`config.mk`:
```
export PLATFORM = asap7
export DESIGN_NAME = vec_stream_reader
export DESIGN_NICKNAME = d
export VERILOG_FILES = /design/src/rtl/vec_reader_pkg.sv /design/src/rtl/vec_sync_fifo.sv /design/src/rtl/vec_stream_reader.sv
export SDC_FILE = /design/constraint.sdc
export NUM_CORES = 1
export LEC_CHECK = 0
export BUFFER_PORTS_ARGS = -buffer_cell BUFx2_ASAP7_75t_R
export CORE_ASPECT_RATIO = 1.25
export CORE_UTILIZATION = 60
export CORNER = TC
export CTS_CLUSTER_SIZE = 20
export DETAILED_ROUTE_END_ITERATION = 7
export HOLD_SLACK_MARGIN = 5.0
export PLACE_DENSITY = 0.83
export SYNTH_ARGS = -nofsm -noshare
export SYNTH_HDL_FRONTEND = slang
export SYNTH_SLANG_ARGS = --single-unit
```
`constraint.sdc`:
```
# times in ps, capacitances in fF
create_clock -name clk -period 642 [get_ports clk]
set_input_delay 64.2 -clock clk [delete_from_list [all_inputs] [get_ports clk]]
set_output_delay 64.2 -clock clk [all_outputs]
set_load 0.5 [all_outputs]
```
`src/rtl/vec_reader_pkg.sv`:
```
// Shared types and defaults for the vector stream reader.
// Holds the burst FSM state encoding and the default output-buffer depth.
// Imported by the top and the output FIFO.
package vec_reader_pkg;

  typedef enum logic [1:0] {
    VRD_IDLE  = 2'd0,
    VRD_RUN   = 2'd1,
    VRD_DRAIN = 2'd2,
    VRD_DONE  = 2'd3
  } vrd_state_e;

  localparam int unsigned VRD_FIFO_DEPTH = 4;

endpackage

```
`src/rtl/vec_sync_fifo.sv`:
```
// Synchronous FIFO used as the reader's output buffer.
// Latency: a pushed entry is visible at the head the cycle after the push.
// Backpressure: pushes when full and pops when empty are ignored; head reads 0 when empty.
module vec_sync_fifo
  import vec_reader_pkg::*;
#(
  parameter int WIDTH = 33,
  parameter int DEPTH = VRD_FIFO_DEPTH
) (
  input  logic                       clk,
  input  logic                       rst,
  input  logic                       push_i,
  input  logic [WIDTH-1:0]           push_data_i,
  input  logic                       pop_i,
  output logic [WIDTH-1:0]           pop_data_o,
  output logic                       empty_o,
  output logic [$clog2(DEPTH):0]     count_o
);

  localparam int PW = $clog2(DEPTH);
  localparam int CW = PW + 1;

  logic [WIDTH-1:0] mem_q [DEPTH];
  logic [PW-1:0]    wr_ptr_q;
  logic [PW-1:0]    rd_ptr_q;
  logic [CW-1:0]    count_q;
  logic             push_ok;
  logic             pop_ok;

  assign push_ok = push_i && (count_q != CW'(DEPTH));
  assign pop_ok  = pop_i && (count_q != '0);

  // Pointer and occupancy tracking; pointers wrap naturally (power-of-two depth).
  always_ff @(posedge clk) begin
    if (rst) begin
      wr_ptr_q <= '0;
      rd_ptr_q <= '0;
      count_q  <= '0;
    end else begin
      if (push_ok) wr_ptr_q <= wr_ptr_q + 1'b1;
      if (pop_ok)  rd_ptr_q <= rd_ptr_q + 1'b1;
      case ({push_ok, pop_ok})
        2'b10:   count_q <= count_q + 1'b1;
        2'b01:   count_q <= count_q - 1'b1;
        default: count_q <= count_q;
      endcase
    end
  end

  // Storage array; contents need no reset because the head is masked when empty.
  always_ff @(posedge clk) begin
    if (push_ok) mem_q[wr_ptr_q] <= push_data_i;
  end

  assign empty_o    = (count_q == '0);
  assign count_o    = count_q;
  assign pop_data_o = empty_o ? '0 : mem_q[rd_ptr_q];

endmodule

```
`src/rtl/vec_stream_reader.sv`:
```
// Streams a burst of len words from a 1-cycle-latency bROM, starting at base_addr, to a valid/ready port.
// Latency: first read issued the cycle after start; one word per cycle sustained while m_ready is high.
// Backpressure: reads are throttled so FIFO occupancy plus the in-flight read never exceeds FIFO_DEPTH.
// Optional: define VEC_STREAM_READER_PERF_EN to add the stall_cnt output (blocked RUN cycles).
`ifndef CFG_IMG_VEC_NUM
`define CFG_IMG_VEC_NUM 64
`endif
`ifndef CFG_VEC_WIDTH
`define CFG_VEC_WIDTH 32
`endif

module vec_stream_reader
  import vec_reader_pkg::*;
#(
  parameter int ROM_DEPTH  = `CFG_IMG_VEC_NUM,
  parameter int DATA_WIDTH = `CFG_VEC_WIDTH,
  parameter int ADDR_WIDTH = $clog2(ROM_DEPTH),
  parameter int FIFO_DEPTH = VRD_FIFO_DEPTH
) (
  input  logic                  clk,
  input  logic                  rst,
  input  logic                  start,
  input  logic [ADDR_WIDTH-1:0] base_addr,
  input  logic [ADDR_WIDTH:0]   len,
  output logic                  busy,
  output logic                  done,
  output logic                  arvalid,
  output logic [ADDR_WIDTH-1:0] araddr,
  output logic                  rready,
  input  logic                  rvalid,
  input  logic [DATA_WIDTH-1:0] rdata,
  output logic                  m_valid,
  input  logic                  m_ready,
  output logic [DATA_WIDTH-1:0] m_data,
  output logic                  m_last
`ifdef VEC_STREAM_READER_PERF_EN
  ,
  output logic [31:0]           stall_cnt
`endif
);

  localparam int CW = $clog2(FIFO_DEPTH) + 1;

  vrd_state_e            state_q;
  logic                  busy_q;
  logic                  done_q;
  logic                  arvalid_q;
  logic                  inflight_q;
  logic [ADDR_WIDTH-1:0] araddr_q;
  logic [ADDR_WIDTH:0]   rd_left_q;
  logic [ADDR_WIDTH:0]   rx_left_q;

  logic [CW-1:0]         fifo_count;
  logic                  fifo_empty;
  logic [DATA_WIDTH:0]   fifo_head;

  logic                  issue;
  logic                  last_issue;
  logic                  push;
  logic                  pop;
  logic                  start_ok;
  logic                  run_d;
  logic [CW:0]           occ_d;
  logic                  arvalid_d;
  logic [ADDR_WIDTH-1:0] araddr_inc;

  // Next-cycle read permission: arvalid is registered, so it is decided from the
  // occupancy (FIFO count + in-flight read) that the next cycle will see.
  always_comb begin
    issue      = arvalid_q;
    last_issue = issue && (rd_left_q == (ADDR_WIDTH+1)'(1));
    push       = rvalid && ((state_q == VRD_RUN) || (state_q == VRD_DRAIN));
    pop        = !fifo_empty && m_ready;
    start_ok   = (state_q == VRD_IDLE) && start;
    run_d      = (start_ok && (len != '0)) || ((state_q == VRD_RUN) && !last_issue);
    occ_d      = (CW+1)'(fifo_count) + (CW+1)'(push) - (CW+1)'(pop) + (CW+1)'(issue);
    arvalid_d  = run_d && (occ_d < (CW+1)'(FIFO_DEPTH));
    araddr_inc = (araddr_q == ADDR_WIDTH'(ROM_DEPTH - 1)) ? '0 : araddr_q + 1'b1;
  end

  // Burst FSM with registered handshake and status outputs.
  always_ff @(posedge clk) begin
    if (rst) begin
      state_q    <= VRD_IDLE;
      busy_q     <= 1'b0;
      done_q     <= 1'b0;
      arvalid_q  <= 1'b0;
      inflight_q <= 1'b0;
      araddr_q   <= '0;
      rd_left_q  <= '0;
      rx_left_q  <= '0;
    end else begin
      arvalid_q  <= arvalid_d;
      inflight_q <= issue;
      done_q     <= 1'b0;
      if (push) rx_left_q <= rx_left_q - 1'b1;
      case (state_q)
        VRD_IDLE: begin
          if (start) begin
            araddr_q  <= base_addr;
            rd_left_q <= len;
            rx_left_q <= len;
            busy_q    <= 1'b1;
            if (len == '0) begin
              state_q <= VRD_DONE;
              done_q  <= 1'b1;
            end else begin
              state_q <= VRD_RUN;
            end
          end
        end
        VRD_RUN: begin
          if (issue) begin
            araddr_q  <= araddr_inc;
            rd_left_q <= rd_left_q - 1'b1;
            if (last_issue) state_q <= VRD_DRAIN;
          end
        end
        VRD_DRAIN: begin
          // No in-flight read means no push can arrive, so empty here is final.
          if (fifo_empty && !inflight_q) begin
            state_q <= VRD_DONE;
            done_q  <= 1'b1;
          end
        end
        VRD_DONE: begin
          state_q <= VRD_IDLE;
          busy_q  <= 1'b0;
        end
        default: state_q <= VRD_IDLE;
      endcase
    end
  end

  vec_sync_fifo #(
    .WIDTH (DATA_WIDTH + 1),
    .DEPTH (FIFO_DEPTH)
  ) u_fifo (
    .clk         (clk),
    .rst         (rst),
    .push_i      (push),
    .push_data_i ({(rx_left_q == (ADDR_WIDTH+1)'(1)), rdata}),
    .pop_i       (pop),
    .pop_data_o  (fifo_head),
    .empty_o     (fifo_empty),
    .count_o     (fifo_count)
  );

  assign busy    = busy_q;
  assign done    = done_q;
  assign arvalid = arvalid_q;
  assign rready  = arvalid_q;
  assign araddr  = araddr_q;
  assign m_valid = !fifo_empty;
  assign m_data  = fifo_head[DATA_WIDTH-1:0];
  assign m_last  = fifo_head[DATA_WIDTH];

`ifdef VEC_STREAM_READER_PERF_EN
  logic [31:0] stall_cnt_q;

  // Count RUN cycles where the read was held back by buffer occupancy; saturating.
  always_ff @(posedge clk) begin
    if (rst) begin
      stall_cnt_q <= '0;
    end else if (start_ok) begin
      stall_cnt_q <= '0;
    end else if ((state_q == VRD_RUN) && !arvalid_q && (stall_cnt_q != '1)) begin
      stall_cnt_q <= stall_cnt_q + 1'b1;
    end
  end

  assign stall_cnt = stall_cnt_q;
`endif

endmodule

```
Word level (Yosys, flattened, before mapping)
Memory sizes are Yosys's and may differ from the RTL's. A register that Yosys moved wholly into a read port is not among the register bits. Cells that the tools add are included.

Register bits: 33. Bits in writable memories: 132. Output and inout bits: 44. Word-level logic and storage cells: 90. Memories kept: 1.

Memory list: u_fifo.mem_q (words 4, bits a word 33, read ports 1, clocked after memory_dff 1, wr ports 1, line vec_sync_fifo.sv:23) `logic [WIDTH-1:0] mem_q [DEPTH];`.

Add/subtract/negate cells: 10. Magnitude comparators: 1. Eq/ne operators: 13. Muxes and demuxes: 28. Reductions and logical operators: 26.

Operators with widths (number): two-way mux 7 bit (5); two-way mux 33 bit (1); two-way mux 6 bit (3); equality test 7 x 1 -> 1 bit (second input constant) (2); two-way mux 2 bit (7); one-hot mux 7 bit (2 select lines) (1); subtractor 7 x 1 -> 7 bit (second input constant) (2); one-hot mux 6 bit (2 select lines) (1); logical AND 1 bit (10); one-hot mux 2 bit (4 select lines) (1); zero test 7 bit (1); nonzero test 7 bit (1); adder 6 x 1 -> 6 bit (second input constant) (1); equality test 2 bit (second input constant) (3); equality test 6 bit (second input constant) (1); two-way mux 1 bit (6); inequality test 2 bit (second input constant) (3); one-hot mux 3 bit (2 select lines) (1); nonzero test 2 bit (3); adder 2 x 1 -> 2 bit (second input constant) (2); adder 3 x 1 -> 4 bit (1); adder 4 x 1 -> 4 bit (1); equality test 2 x 1 -> 1 bit (second input constant) (2); < comparator 4 x 3 -> 1 bit (second input constant) (1); 14 further kinds (18).

Longest topological paths before layout
Gate-level depths: netlist of the first run.

Depth after elaboration: 8. Gate-level depth with buffers: 8.

By module
Synthesis of the first run repeated with hierarchy kept, for this count alone.

Cell total of the unflattened synthesis: 969. Area total of the unflattened synthesis: 121.116 µm².

Modules (own cells, without submodules): vec_sync_fifo (times used 1, cells each 778, area each 97.642 µm², sequential area each 41.116 µm²); vec_stream_reader (times used 1, cells each 191, area each 23.474 µm², sequential area each 7.582 µm²).

Worst setup path after synthesis of the first run
No wires, ideal clock.

Path kind: reg2out. Start point: reg (tool-made name). End point: out m_data[10]. Arrival time: 214.2 ps. Data required time: 577.8 ps. Path slack: 363.6 ps. Cell stages (with the launch flop): 7. Cells stage by stage: DFFHQNx1 -> BUFx2 -> BUFx2 -> BUFx2 -> NAND2x1 -> OA211x2 -> OA21x2.

RTL lines: end, declared (line vec_stream_reader.sv:34) `output logic [DATA_WIDTH-1:0] m_data,`.

==> flow_metrics.py, run 1 <==
metrics = {
    "synth": {
        "synth_area_um2": 117,
        "synth.area.top_cells": "DFFHQNx1, AO21x1, NOR2x1",
        "syn_inst": 932,
        "yosysWarnings": 1,
        "async_flop_share_pct": 0,
        "ys_seq_area_share_pct": 41.6,
        "yosys_most_used_dff": "DFFHQNx1",
        "synth_top_area_cell": "DFFHQNx1",
        "synth_top_area_share_pct": 41.6,
        "synth.avg_cell_area_um2": 0.126,
        "ys_seq_elements": 167,
        "syn-num-nets": 982,
        "yosysUniqueCellTypes": 30,
    },
    "floorplan": {
        "ioPinCount": 94,
        "row_count": 57,
        "core_area_um2": 191,
        "die_h_um": 17.6,
        "die_w_um": 14.5,
        "start_util_pct": 61.2,
        "die_area_um2": 255,
    },
    "pwr": {
        "p_sw_uw": 303,
        "power.share.switching_pct": 26.6,
        "pwr-share-seq_pct": 48.5,
        "p_per_area_nw_per_um2": 8810,
        "vdd_drop_max_uv": 2280,
        "comb_power_share_pct": 26.8,
        "p_clk_share_pct": 24.6,
        "p_int_uw": 835,
        "p_leak_uw": 0.114,
    },
    "worst_setup_path": {
        "cpPeakStageDelay_ps": 139,
        "cpLargestDelayFamily": "flip-flops",
        "r2r-start": "state_q[0]",
        "critical_path_buf_inv_count": 2,
        "rr_worst_depth": 5,
        "crit_fanout": 72,
        "cp.depth": 4,
        "critPathSlowestCell": "DFFHQNx3",
        "r2r_end": "u_fifo.mem_q[1][29]",
        "required_ps": 578,
        "path_cells": "BUFx10, OA211x2, OA21x2, BUFx2",
        "worstSetupPathType": "reg2out",
        "worstSetupEndpointType": "primary output",
        "endpoint": "m_data[8]",
        "worstPathArrival_ps": 417,
        "r2r_setup_slack_ps": 232,
        "worst_setup_path_start_kind": "flip-flop",
    },
    "drt": {
        "drt-m2-wl_um": 719,
        "drc": 0,
        "dr_total_vias": 7862,
        "drt_wl_total_um": 2000,
        "dr.pass1.iters": 3,
        "drtAntennaViolNets": 0,
        "vias_per_cell": 6.89,
        "wl_m4_um": 160,
        "first_iter_violations": 219,
        "wl_per_cell_um": 1.76,
        "routed-wl-m3_um": 1060,
    },
    "finish": {
        "fill_cells": 1012,
        "area_growth_pct": 10.4,
        "nets": 1064,
        "fin_cells": 1141,
        "drive_gt1_share_pct": 30.8,
        "final_area_um2": 129,
        "n_antenna_cell": 0,
    },
    "timing": {
        "setup-tns-final_ps": 0,
        "rsz0062_at_grt": "no",
        "fin_skew_ps": 5.52,
        "setup_viol": 0,
        "fmax_mhz": 2080,
        "period_needed_ps": 481,
        "fin_crit_sh_pct": 74.9,
        "report.final.hold_viol_count": 0,
        "final-max-slew-violation-count": 0,
        "tightest_slew_ps": 213,
        "slew_headroom_pct": 33.3,
        "fin_ws_ps": 161,
        "timing.hold.ws_ps": 15.1,
    },
    "clock_tree": {
        "cts_max_path_buffers": 2,
        "clock_latency_ps": 84,
        "clockRootBuffer": "BUFx4",
        "htree_levels": 4,
        "cts.sinks": 167,
        "cts_buffers": 17,
        "cts_tree": "done",
        "cts_setup_buffers": 0,
        "clkTransAtPathRegs_ps": 17,
    },
    "min_path": {
        "hold_class": "in2reg",
    },
    "run": {
        "maxCapViolCount": 0,
    },
    "run_status": {
        "status": "completed",
    },
    "placed_design": {
        "gp_congestion": 0.535,
        "placed_cell_area_um2": 121,
        "pre_cts_slack_ps": 256,
        "dp_hpwl_um": 1290,
        "dp.cells": 1077,
        "portBuffers": 93,
    },
    "grt": {
        "grt_pass1_vias": 7431,
        "grt_max_degree": 73,
        "track_usage_pct": 9.76,
        "gr-total-overflow": 0,
        "grt_pass1_wl_um": 3280,
    },
}
[cell usage after synthesis, types with 6 or more instances]
library cell and count:
AND2x2 21, AND3x1 20, AND4x1 11, AO21x1 158
AOI21x1 9, BUFx12f 6, BUFx2 39, BUFx3 20
DFFHQNx1 167, INVx1 99, NAND2x1 73, NOR2x1 137
OA211x2 73, OA21x2 43, OAI21x1 6, OR3x1 14
XNOR2x2 7
[through the flow]
| stage | power, µW | utilization, % |
|---|---|---|
| 2_1_floorplan | 832 | - |
| 3_3_place_gp | 857 | 63.4 |
| 3_5_place_dp | 863 | 63.4 |
| 4_1_cts | 1140 | 67.0 |
| 5_1_grt | 1170 | 67.6 |
| 6_report | 1140 | 67.6 |
[layer usage]
metal / vias up / share of wire (%) / GRT usage, %
M7: - / 0 / 0
M3: 347 / 53 / 22.1
M6: 0 / 0 / 0
M5: 0 / 3.1 / 3.19
M1: 3269 / - / -
M4: 67 / 8.0 / 2.79
M2: 4179 / 36 / 19.1
[area by class of cell]
class	count	area, µm²	share of cell area (%)
clock inverters	3	0.219	0.169
multi-input cells	599	57.6	44.6
repair buffers	129	9.58	7.42
clock buffers	29	5.35	4.14
well taps	114	3.32	2.57
inverters	100	4.39	3.40
flip-flops and latches	167	48.7	37.7
[cell families after synthesis]
family	share of synthesized area (%)
AND/OR/NAND/NOR	22.6
AO/OA/AOI/OAI	25.5
XOR/XNOR	1.10
flip-flops	41.6
buffers and inverters	9.15
[timing repair]
item,4_1_cts,5_1_grt
hold buffers,18,14
resized for setup,0,0
hold endpoints to repair,58,45
[layout by cell type (no fill, tap or decap), drive strengths merged, types with 2 or more instances in the layout]
cell	netlist	layout
AND2	21	21
AND3	24	24
AND4	11	11
AND5	3	3
AO21	158	158
AO22	3	3
AO221	3	3
AO32	2	2
AOI21	9	9
BUF	66	158
DFFHQN	167	167
INV	100	103
NAND2	73	73
NOR2	137	137
NOR3	2	2
OA21	43	43
OA211	73	73
OAI21	6	6
OR2	4	4
OR3	14	14
OR4	3	3
XNOR2	7	7
[worst min path at each step]
stage	from	endpoint	depth (start not counted)
floorplan	araddr[5]	araddr[5]	2
detailed placement	araddr[5]	araddr[5]	2
finish	len[2]	rx_left_q[2]	3
global placement	rd_left_q[6]	rd_left_q[6]	2
CTS	rdata[19]	u_fifo.mem_q[2][19]	2
global route	len[5]	rx_left_q[5]	2
[tightest hold or removal path, delay by kind of cell]
| kind | cells | cell delay [ps] |
|---|---|---|
| AO/OA/AOI/OAI | 1 | 17 |
| buffers and inverters | 1 | 17 |
| AND/OR/NAND/NOR | 1 | 15 |
[power by group through the flow]
stage	Combinational [µW]	Clock (µW)	Sequential (µW)
after floorplan	279	0	553
after global placement	296	0	561
after detailed placement	300	0	562
after CTS	304	282	553
after global routing	321	292	558
final	306	280	552
[registers in the layout, summed over array words and instances, names as in the netlist, named ones only]
name / cells
u_fifo.count_o: 3
u_fifo.rd_ptr_q: 2
u_fifo.wr_ptr_q: 2
rx_left_q: 7
done: 1
inflight_q: 1
rd_left_q: 7
state_q: 2
busy: 1
araddr: 6
arvalid: 1
u_fifo.mem_q: 132
No activity file was read; power rests on OpenSTA's default activity.
==> inputs of run 2 (changes only) <==
- CORE_UTILIZATION: 60 -> 54
- PLACE_DENSITY: 0.83 -> 0.79
- clock period: 642 -> 420 ps (I/O delays scaled with it)
==> run 2 against run 1 <==
Clock power grew 43%. Cell count grew 4.5%. Via count grew 1.5%. Core utilization shrank 5.3 points. Worst hold slack lost 5.2 ps. Critical path type unchanged. Largest cell class unchanged. Largest power group unchanged.
==> flow_metrics.py, run 2 (synthesis results as in run 1) <==
metrics = {
    "run_status": {
        "status": "completed",
    },
    "worst_setup_path": {
        "worstSetupPathType": "reg2out",
        "r2r_setup_slack_ps": 94,
        "r2r-start": "u_fifo.count_o[0]",
        "rr_worst_depth": 5,
        "crit_fanout": 33,
        "required_ps": 378,
        "worstPathArrival_ps": 355,
        "worst_setup_path_start_kind": "flip-flop",
        "r2r_end": "u_fifo.mem_q[3][22]",
        "worstSetupEndpointType": "primary output",
    },
    "drt": {
        "wl_per_cell_um": 1.68,
        "dr_total_vias": 7979,
        "drt_wl_total_um": 2010,
        "vias_per_cell": 6.69,
        "dr.pass1.iters": 4,
        "drtAntennaViolNets": 0,
        "drc": 0,
        "first_iter_violations": 166,
    },
    "timing": {
        "final-max-slew-violation-count": 0,
        "tightest_slew_ps": 210,
        "report.final.hold_viol_count": 0,
        "fin_crit_sh_pct": 94.6,
        "fin_ws_ps": 22.8,
        "setup_viol": 0,
        "setup-tns-final_ps": 0,
        "fmax_mhz": 2520,
        "fin_skew_ps": 5.54,
        "slew_headroom_pct": 34.5,
        "period_needed_ps": 397,
        "rsz0062_at_grt": "no",
    },
    "finish": {
        "regMostFlops": "u_fifo.mem_q",
        "final_area_um2": 132,
        "fill_cells": 1086,
        "fin_cells": 1192,
        "regArea_um2": 48.7,
        "drive_gt1_share_pct": 33.8,
        "largest_reg_flops": 132,
        "multi_input_area_um2": 57.6,
        "nets": 1109,
        "n_antenna_cell": 0,
        "area_growth_pct": 13.2,
        "final_common_cell": "BUFx2",
        "top_regs": "u_fifo.mem_q: 132 flops, rd_left_q: 7 flops, rx_left_q: 7 flops",
        "layout_common_cells": "BUFx2, DFFHQNx1, AO21x1",
    },
    "pwr": {
        "p_leak_uw": 0.116,
        "p_per_area_nw_per_um2": 13000,
        "vdd_drop_max_uv": 3960,
    },
    "clock_tree": {
        "clockRootBuffer": "BUFx4",
        "cts_tree": "done",
        "htree_levels": 4,
        "cts.sinks": 167,
        "clkTransAtPathRegs_ps": 16,
        "cts_max_path_buffers": 2,
        "cts_buffers": 17,
        "clock_latency_ps": 85,
    },
    "placed_design": {
        "dp_hpwl_um": 1260,
        "gp_congestion": 0.528,
        "pre_cts_slack_ps": 97.7,
        "placed_cell_area_um2": 122,
        "dp.cells": 1085,
        "portBuffers": 93,
    },
    "min_path": {
        "min_delay_path_depth": 4,
        "hold-path-endpoint": "rx_left_q[2]",
        "hold_start": "len[2]",
        "hold_class": "in2reg",
    },
    "floorplan": {
        "start_util_pct": 55.0,
        "die_h_um": 18.5,
        "die_w_um": 15.2,
        "row_count": 60,
        "ioPinCount": 94,
        "die_area_um2": 280,
        "core_area_um2": 213,
    },
    "grt": {
        "grt_pass1_wl_um": 3350,
        "track_usage_pct": 8.93,
        "gr-total-overflow": 0,
        "grt_pass1_vias": 7609,
        "grt_max_degree": 85,
    },
    "run": {
        "maxCapViolCount": 0,
    },
}
==> run 2: cell count changes in the layout (fill, tap and decap cells not counted), moves of 2 or more <==
cell,before,now
BUFx2,127,170
BUFx4f,5,2
INVx5,0,3
BUFx10,21,19
BUFx6f,0,2
==> run 2: area by class of cell <==
type,count,share of cell area [%]
Tap cell,120,2.64
Clock inverter,8,0.694
Inverter,100,3.33
Multi-Input combinational cell,599,43.5
Sequential cell,167,36.8
Timing Repair Buffer,174,9.74
Clock buffer,24,3.29
==> run 2: worst max-delay path: stages (launching register included) <==
cell	delay (ps)
DFFHQNx1	54
INVx1	78
OA211x2	84
OA21x2	27
BUFx2	19
==> run 2: power by group <==
| part | switching, µW | internal, µW |
|---|---|---|
| clock network | 180 | 219 |
| logic | 181 | 298 |
| registers | 113 | 726 |
| total | 474 | 1240 |
==> run 2: routing by layer <==
layer  track usage [%]  wire, µm  part of all wire (%)
M3                18.8      1020                    51
M6                   0         0                     0
M7                   0         0                     0
M2                19.2       775                    39
M4                2.60       150                   7.5
M5                2.92        62                   3.1
==> run 2: how the worst max path moves through the flow <==
stage                                     end  slack [ps]  cells past startpoint
after global routing               m_data[31]           9                      4
final                              m_data[30]          23                      4
after CTS                           m_data[3]           7                      5
after floorplan           u_fifo.mem_q[0][16]         145                      7
after detailed placement            m_data[3]          98                      5
after global placement              m_data[6]         104                      5
==> run 2: stage by stage <==
stage	power (µW)	utilization, %	hold slack (ps)
after floorplan	1270	-	50.2
after global placement	1310	57.2	69.1
after detailed placement	1320	57.2	68.9
after CTS	1720	62.2	5.23
after global routing	1770	62.3	5.69
final	1720	62.3	9.92
==> run 2: timing repair <==
item / in CTS / in global routing
gates resized for setup: 0 / 1
hold endpoints to repair: 143 / 1
setup buffers: 0 / 0
setup endpoints to repair: 0 / 20
hold buffers: 74 / 1
==> inputs of run 3 (changes only) <==
==> constraint.sdc (replaced) <==
# times in ps, capacitances in fF
create_clock -name clk -period 420 [get_ports clk]
set_input_delay 84 -clock clk [delete_from_list [all_inputs] [get_ports clk]]
set_output_delay 84 -clock clk [all_outputs]
set_load 0.5 [all_outputs]
==> run 3 against run 2 <==
Worst setup slack got worse by 12 ps. Non-clock buffer count fell by 60. Sequential share of layout area rose by 0.93 points. Fmax shrank 3.0%. Routed wire length up 0.90%. Clock skew grew 0.28 ps. Global-route usage is 0.065 points lower. Worst hold slack better by 14 ps. Via count decreased by 2.9%. Clock power increased by 11%. Flip-flop and latch count stayed put. Core utilization is 1.5 points lower. Critical path type unchanged. Critical endpoint is now m_data[2].
==> flow_metrics.py, run 3 (synthesis results as in run 1) <==
metrics = {
    "run_status": {
        "status": "completed",
    },
    "floorplan": {
        "row_count": 60,
        "die_area_um2": 280,
        "start_util_pct": 55.0,
        "core_area_um2": 213,
        "die_w_um": 15.2,
        "ioPinCount": 94,
        "die_h_um": 18.5,
    },
    "clock_tree": {
        "clock_latency_ps": 85,
        "cts_buffers": 17,
        "cts_tree": "done",
        "clkTransAtPathRegs_ps": 18,
        "cts_hold_buf": 0,
        "htree_levels": 4,
        "cts.sinks": 167,
        "cts_max_path_buffers": 2,
        "clockRootBuffer": "BUFx4",
    },
    "worst_setup_path": {
        "critical_path_buf_inv_count": 3,
        "worstSetupEndpointType": "primary output",
        "worstPathArrival_ps": 325,
        "required_ps": 336,
        "worstSetupPathType": "reg2out",
        "r2r_setup_slack_ps": 98,
        "cpLargestDelayFamily": "buffers and inverters",
        "cpPeakStageDelay_ps": 71,
        "r2r-start": "state_q[0]",
        "crit_fanout": 35,
        "critPathSlowestCell": "DFFHQNx2",
        "r2r_end": "u_fifo.mem_q[2][18]",
        "worst_setup_path_start_kind": "flip-flop",
        "path_cells": "AND3x1, INVx1, BUFx4, OA21x2, BUFx2",
        "rr_worst_depth": 5,
        "crit_path_start": "u_fifo.count_o[0]",
    },
    "timing": {
        "fmax_mhz": 2440,
        "fin_ws_ps": 10.7,
        "setup-tns-final_ps": 0,
        "report.final.hold_viol_count": 0,
        "fin_crit_sh_pct": 97.5,
        "slew_headroom_pct": 48.5,
        "fin_skew_ps": 5.82,
        "tightest_slew_ps": 165,
        "period_needed_ps": 409,
        "final-max-slew-violation-count": 0,
        "setup_viol": 0,
    },
    "finish": {
        "fill_cells": 1104,
        "drive_gt1_share_pct": 30.1,
        "top_regs": "u_fifo.mem_q: 132 flops, rd_left_q: 7 flops, rx_left_q: 7 flops",
        "final_area_um2": 129,
        "layout_common_cells": "DFFHQNx1, AO21x1, NOR2x1",
        "largest_reg_flops": 132,
        "final_common_cell": "DFFHQNx1",
        "nets": 1049,
        "area_growth_pct": 10.5,
        "regMostFlops": "u_fifo.mem_q",
        "n_antenna_cell": 0,
        "post-route-util_pct": 60.8,
    },
    "min_path": {
        "hold_start": "rdata[8]",
        "hold-path-endpoint": "u_fifo.mem_q[2][8]",
        "hold_class": "in2reg",
        "min_delay_path_depth": 2,
    },
    "drt": {
        "wl_per_cell_um": 1.79,
        "drt_wl_total_um": 2030,
        "vias_per_cell": 6.85,
        "drtAntennaViolNets": 0,
        "dr_total_vias": 7750,
        "first_iter_violations": 203,
        "routed-wl-m3_um": 1020,
        "drc": 0,
        "dr.pass1.iters": 4,
        "drt-m2-wl_um": 777,
        "wl_m4_um": 154,
    },
    "grt": {
        "grt_pass1_wl_um": 3290,
        "grt_max_degree": 73,
        "gr-total-overflow": 0,
        "grt_pass1_vias": 7240,
        "track_usage_pct": 8.87,
    },
    "pwr": {
        "vdd_drop_max_uv": 4810,
        "p_leak_uw": 0.116,
        "p_per_area_nw_per_um2": 13600,
    },
    "placed_design": {
        "dp_hpwl_um": 1330,
        "pre_cts_slack_ps": 90.4,
        "portBuffers": 93,
        "placed_cell_area_um2": 123,
        "gp_congestion": 0.527,
    },
    "run": {
        "maxCapViolCount": 0,
    },
}
-- run 3: cell types whose count changed in the layout (fill, tap and decap cells not counted), sizes merged --
cell / delta
BUF: -63
INV: +2
-- run 3: worst max-delay path by stage --
stage                 endpoint  slack [ps]  cells past startpoint
floorplan           m_data[10]         122                      6
global placement    m_data[20]          93                      5
detailed placement  m_data[19]          90                      5
CTS                  m_data[4]           8                      5
global route         m_data[2]        -0.3                      5
finish               m_data[2]          11                      5
-- run 3: power by group --
part / internal [µW] / total (µW) / switching, µW
Sequential: 725 / 838 / 113
Clock: 255 / 444 / 189
Combinational: 291 / 471 / 180
-- run 3: metrics by stage --
step                      cells  hold slack (ps)  total power (µW)
after floorplan             932             66.0              1270
after global placement     1093             67.9              1320
after detailed placement   1093             69.0              1320
after CTS                  1124             20.4              1760
after global routing       1131             18.8              1800
final                      1131             23.6              1750
-- run 3: routing by layer --
metal,part of all wire (%),track usage [%]
M2,38,19.0
M3,50,18.6
M4,7.6,2.75
M5,3.5,2.91
M6,0,0
M7,0,0
-- run 3: area by class of cell --
class                   count  area [µm²]  share of cell area, %
repair buffers            114        9.04                   6.99
well taps                 120        3.50                   2.71
clock inverters            10        1.15                  0.891
multi-input cells         599        57.6                   44.6
flip-flops and latches    167        48.8                   37.7
clock buffers              21        4.80                   3.71
inverters                 100        4.40                   3.41
-- run 3: repair_timing --
item | in CTS | in global routing
endpoints found under the setup margin | 26 | 32
gates resized for setup | 1 | 4
pin swaps | 0 | 5
setup buffers | 0 | 7
-- run 3: worst register-to-register path: stages (launching register included) --
cell and delay [ps]:
DFFHQNx1 56, XOR2x2 49, OA211x2 46, AND3x4 95, NOR2x1 40, AO21x1 27
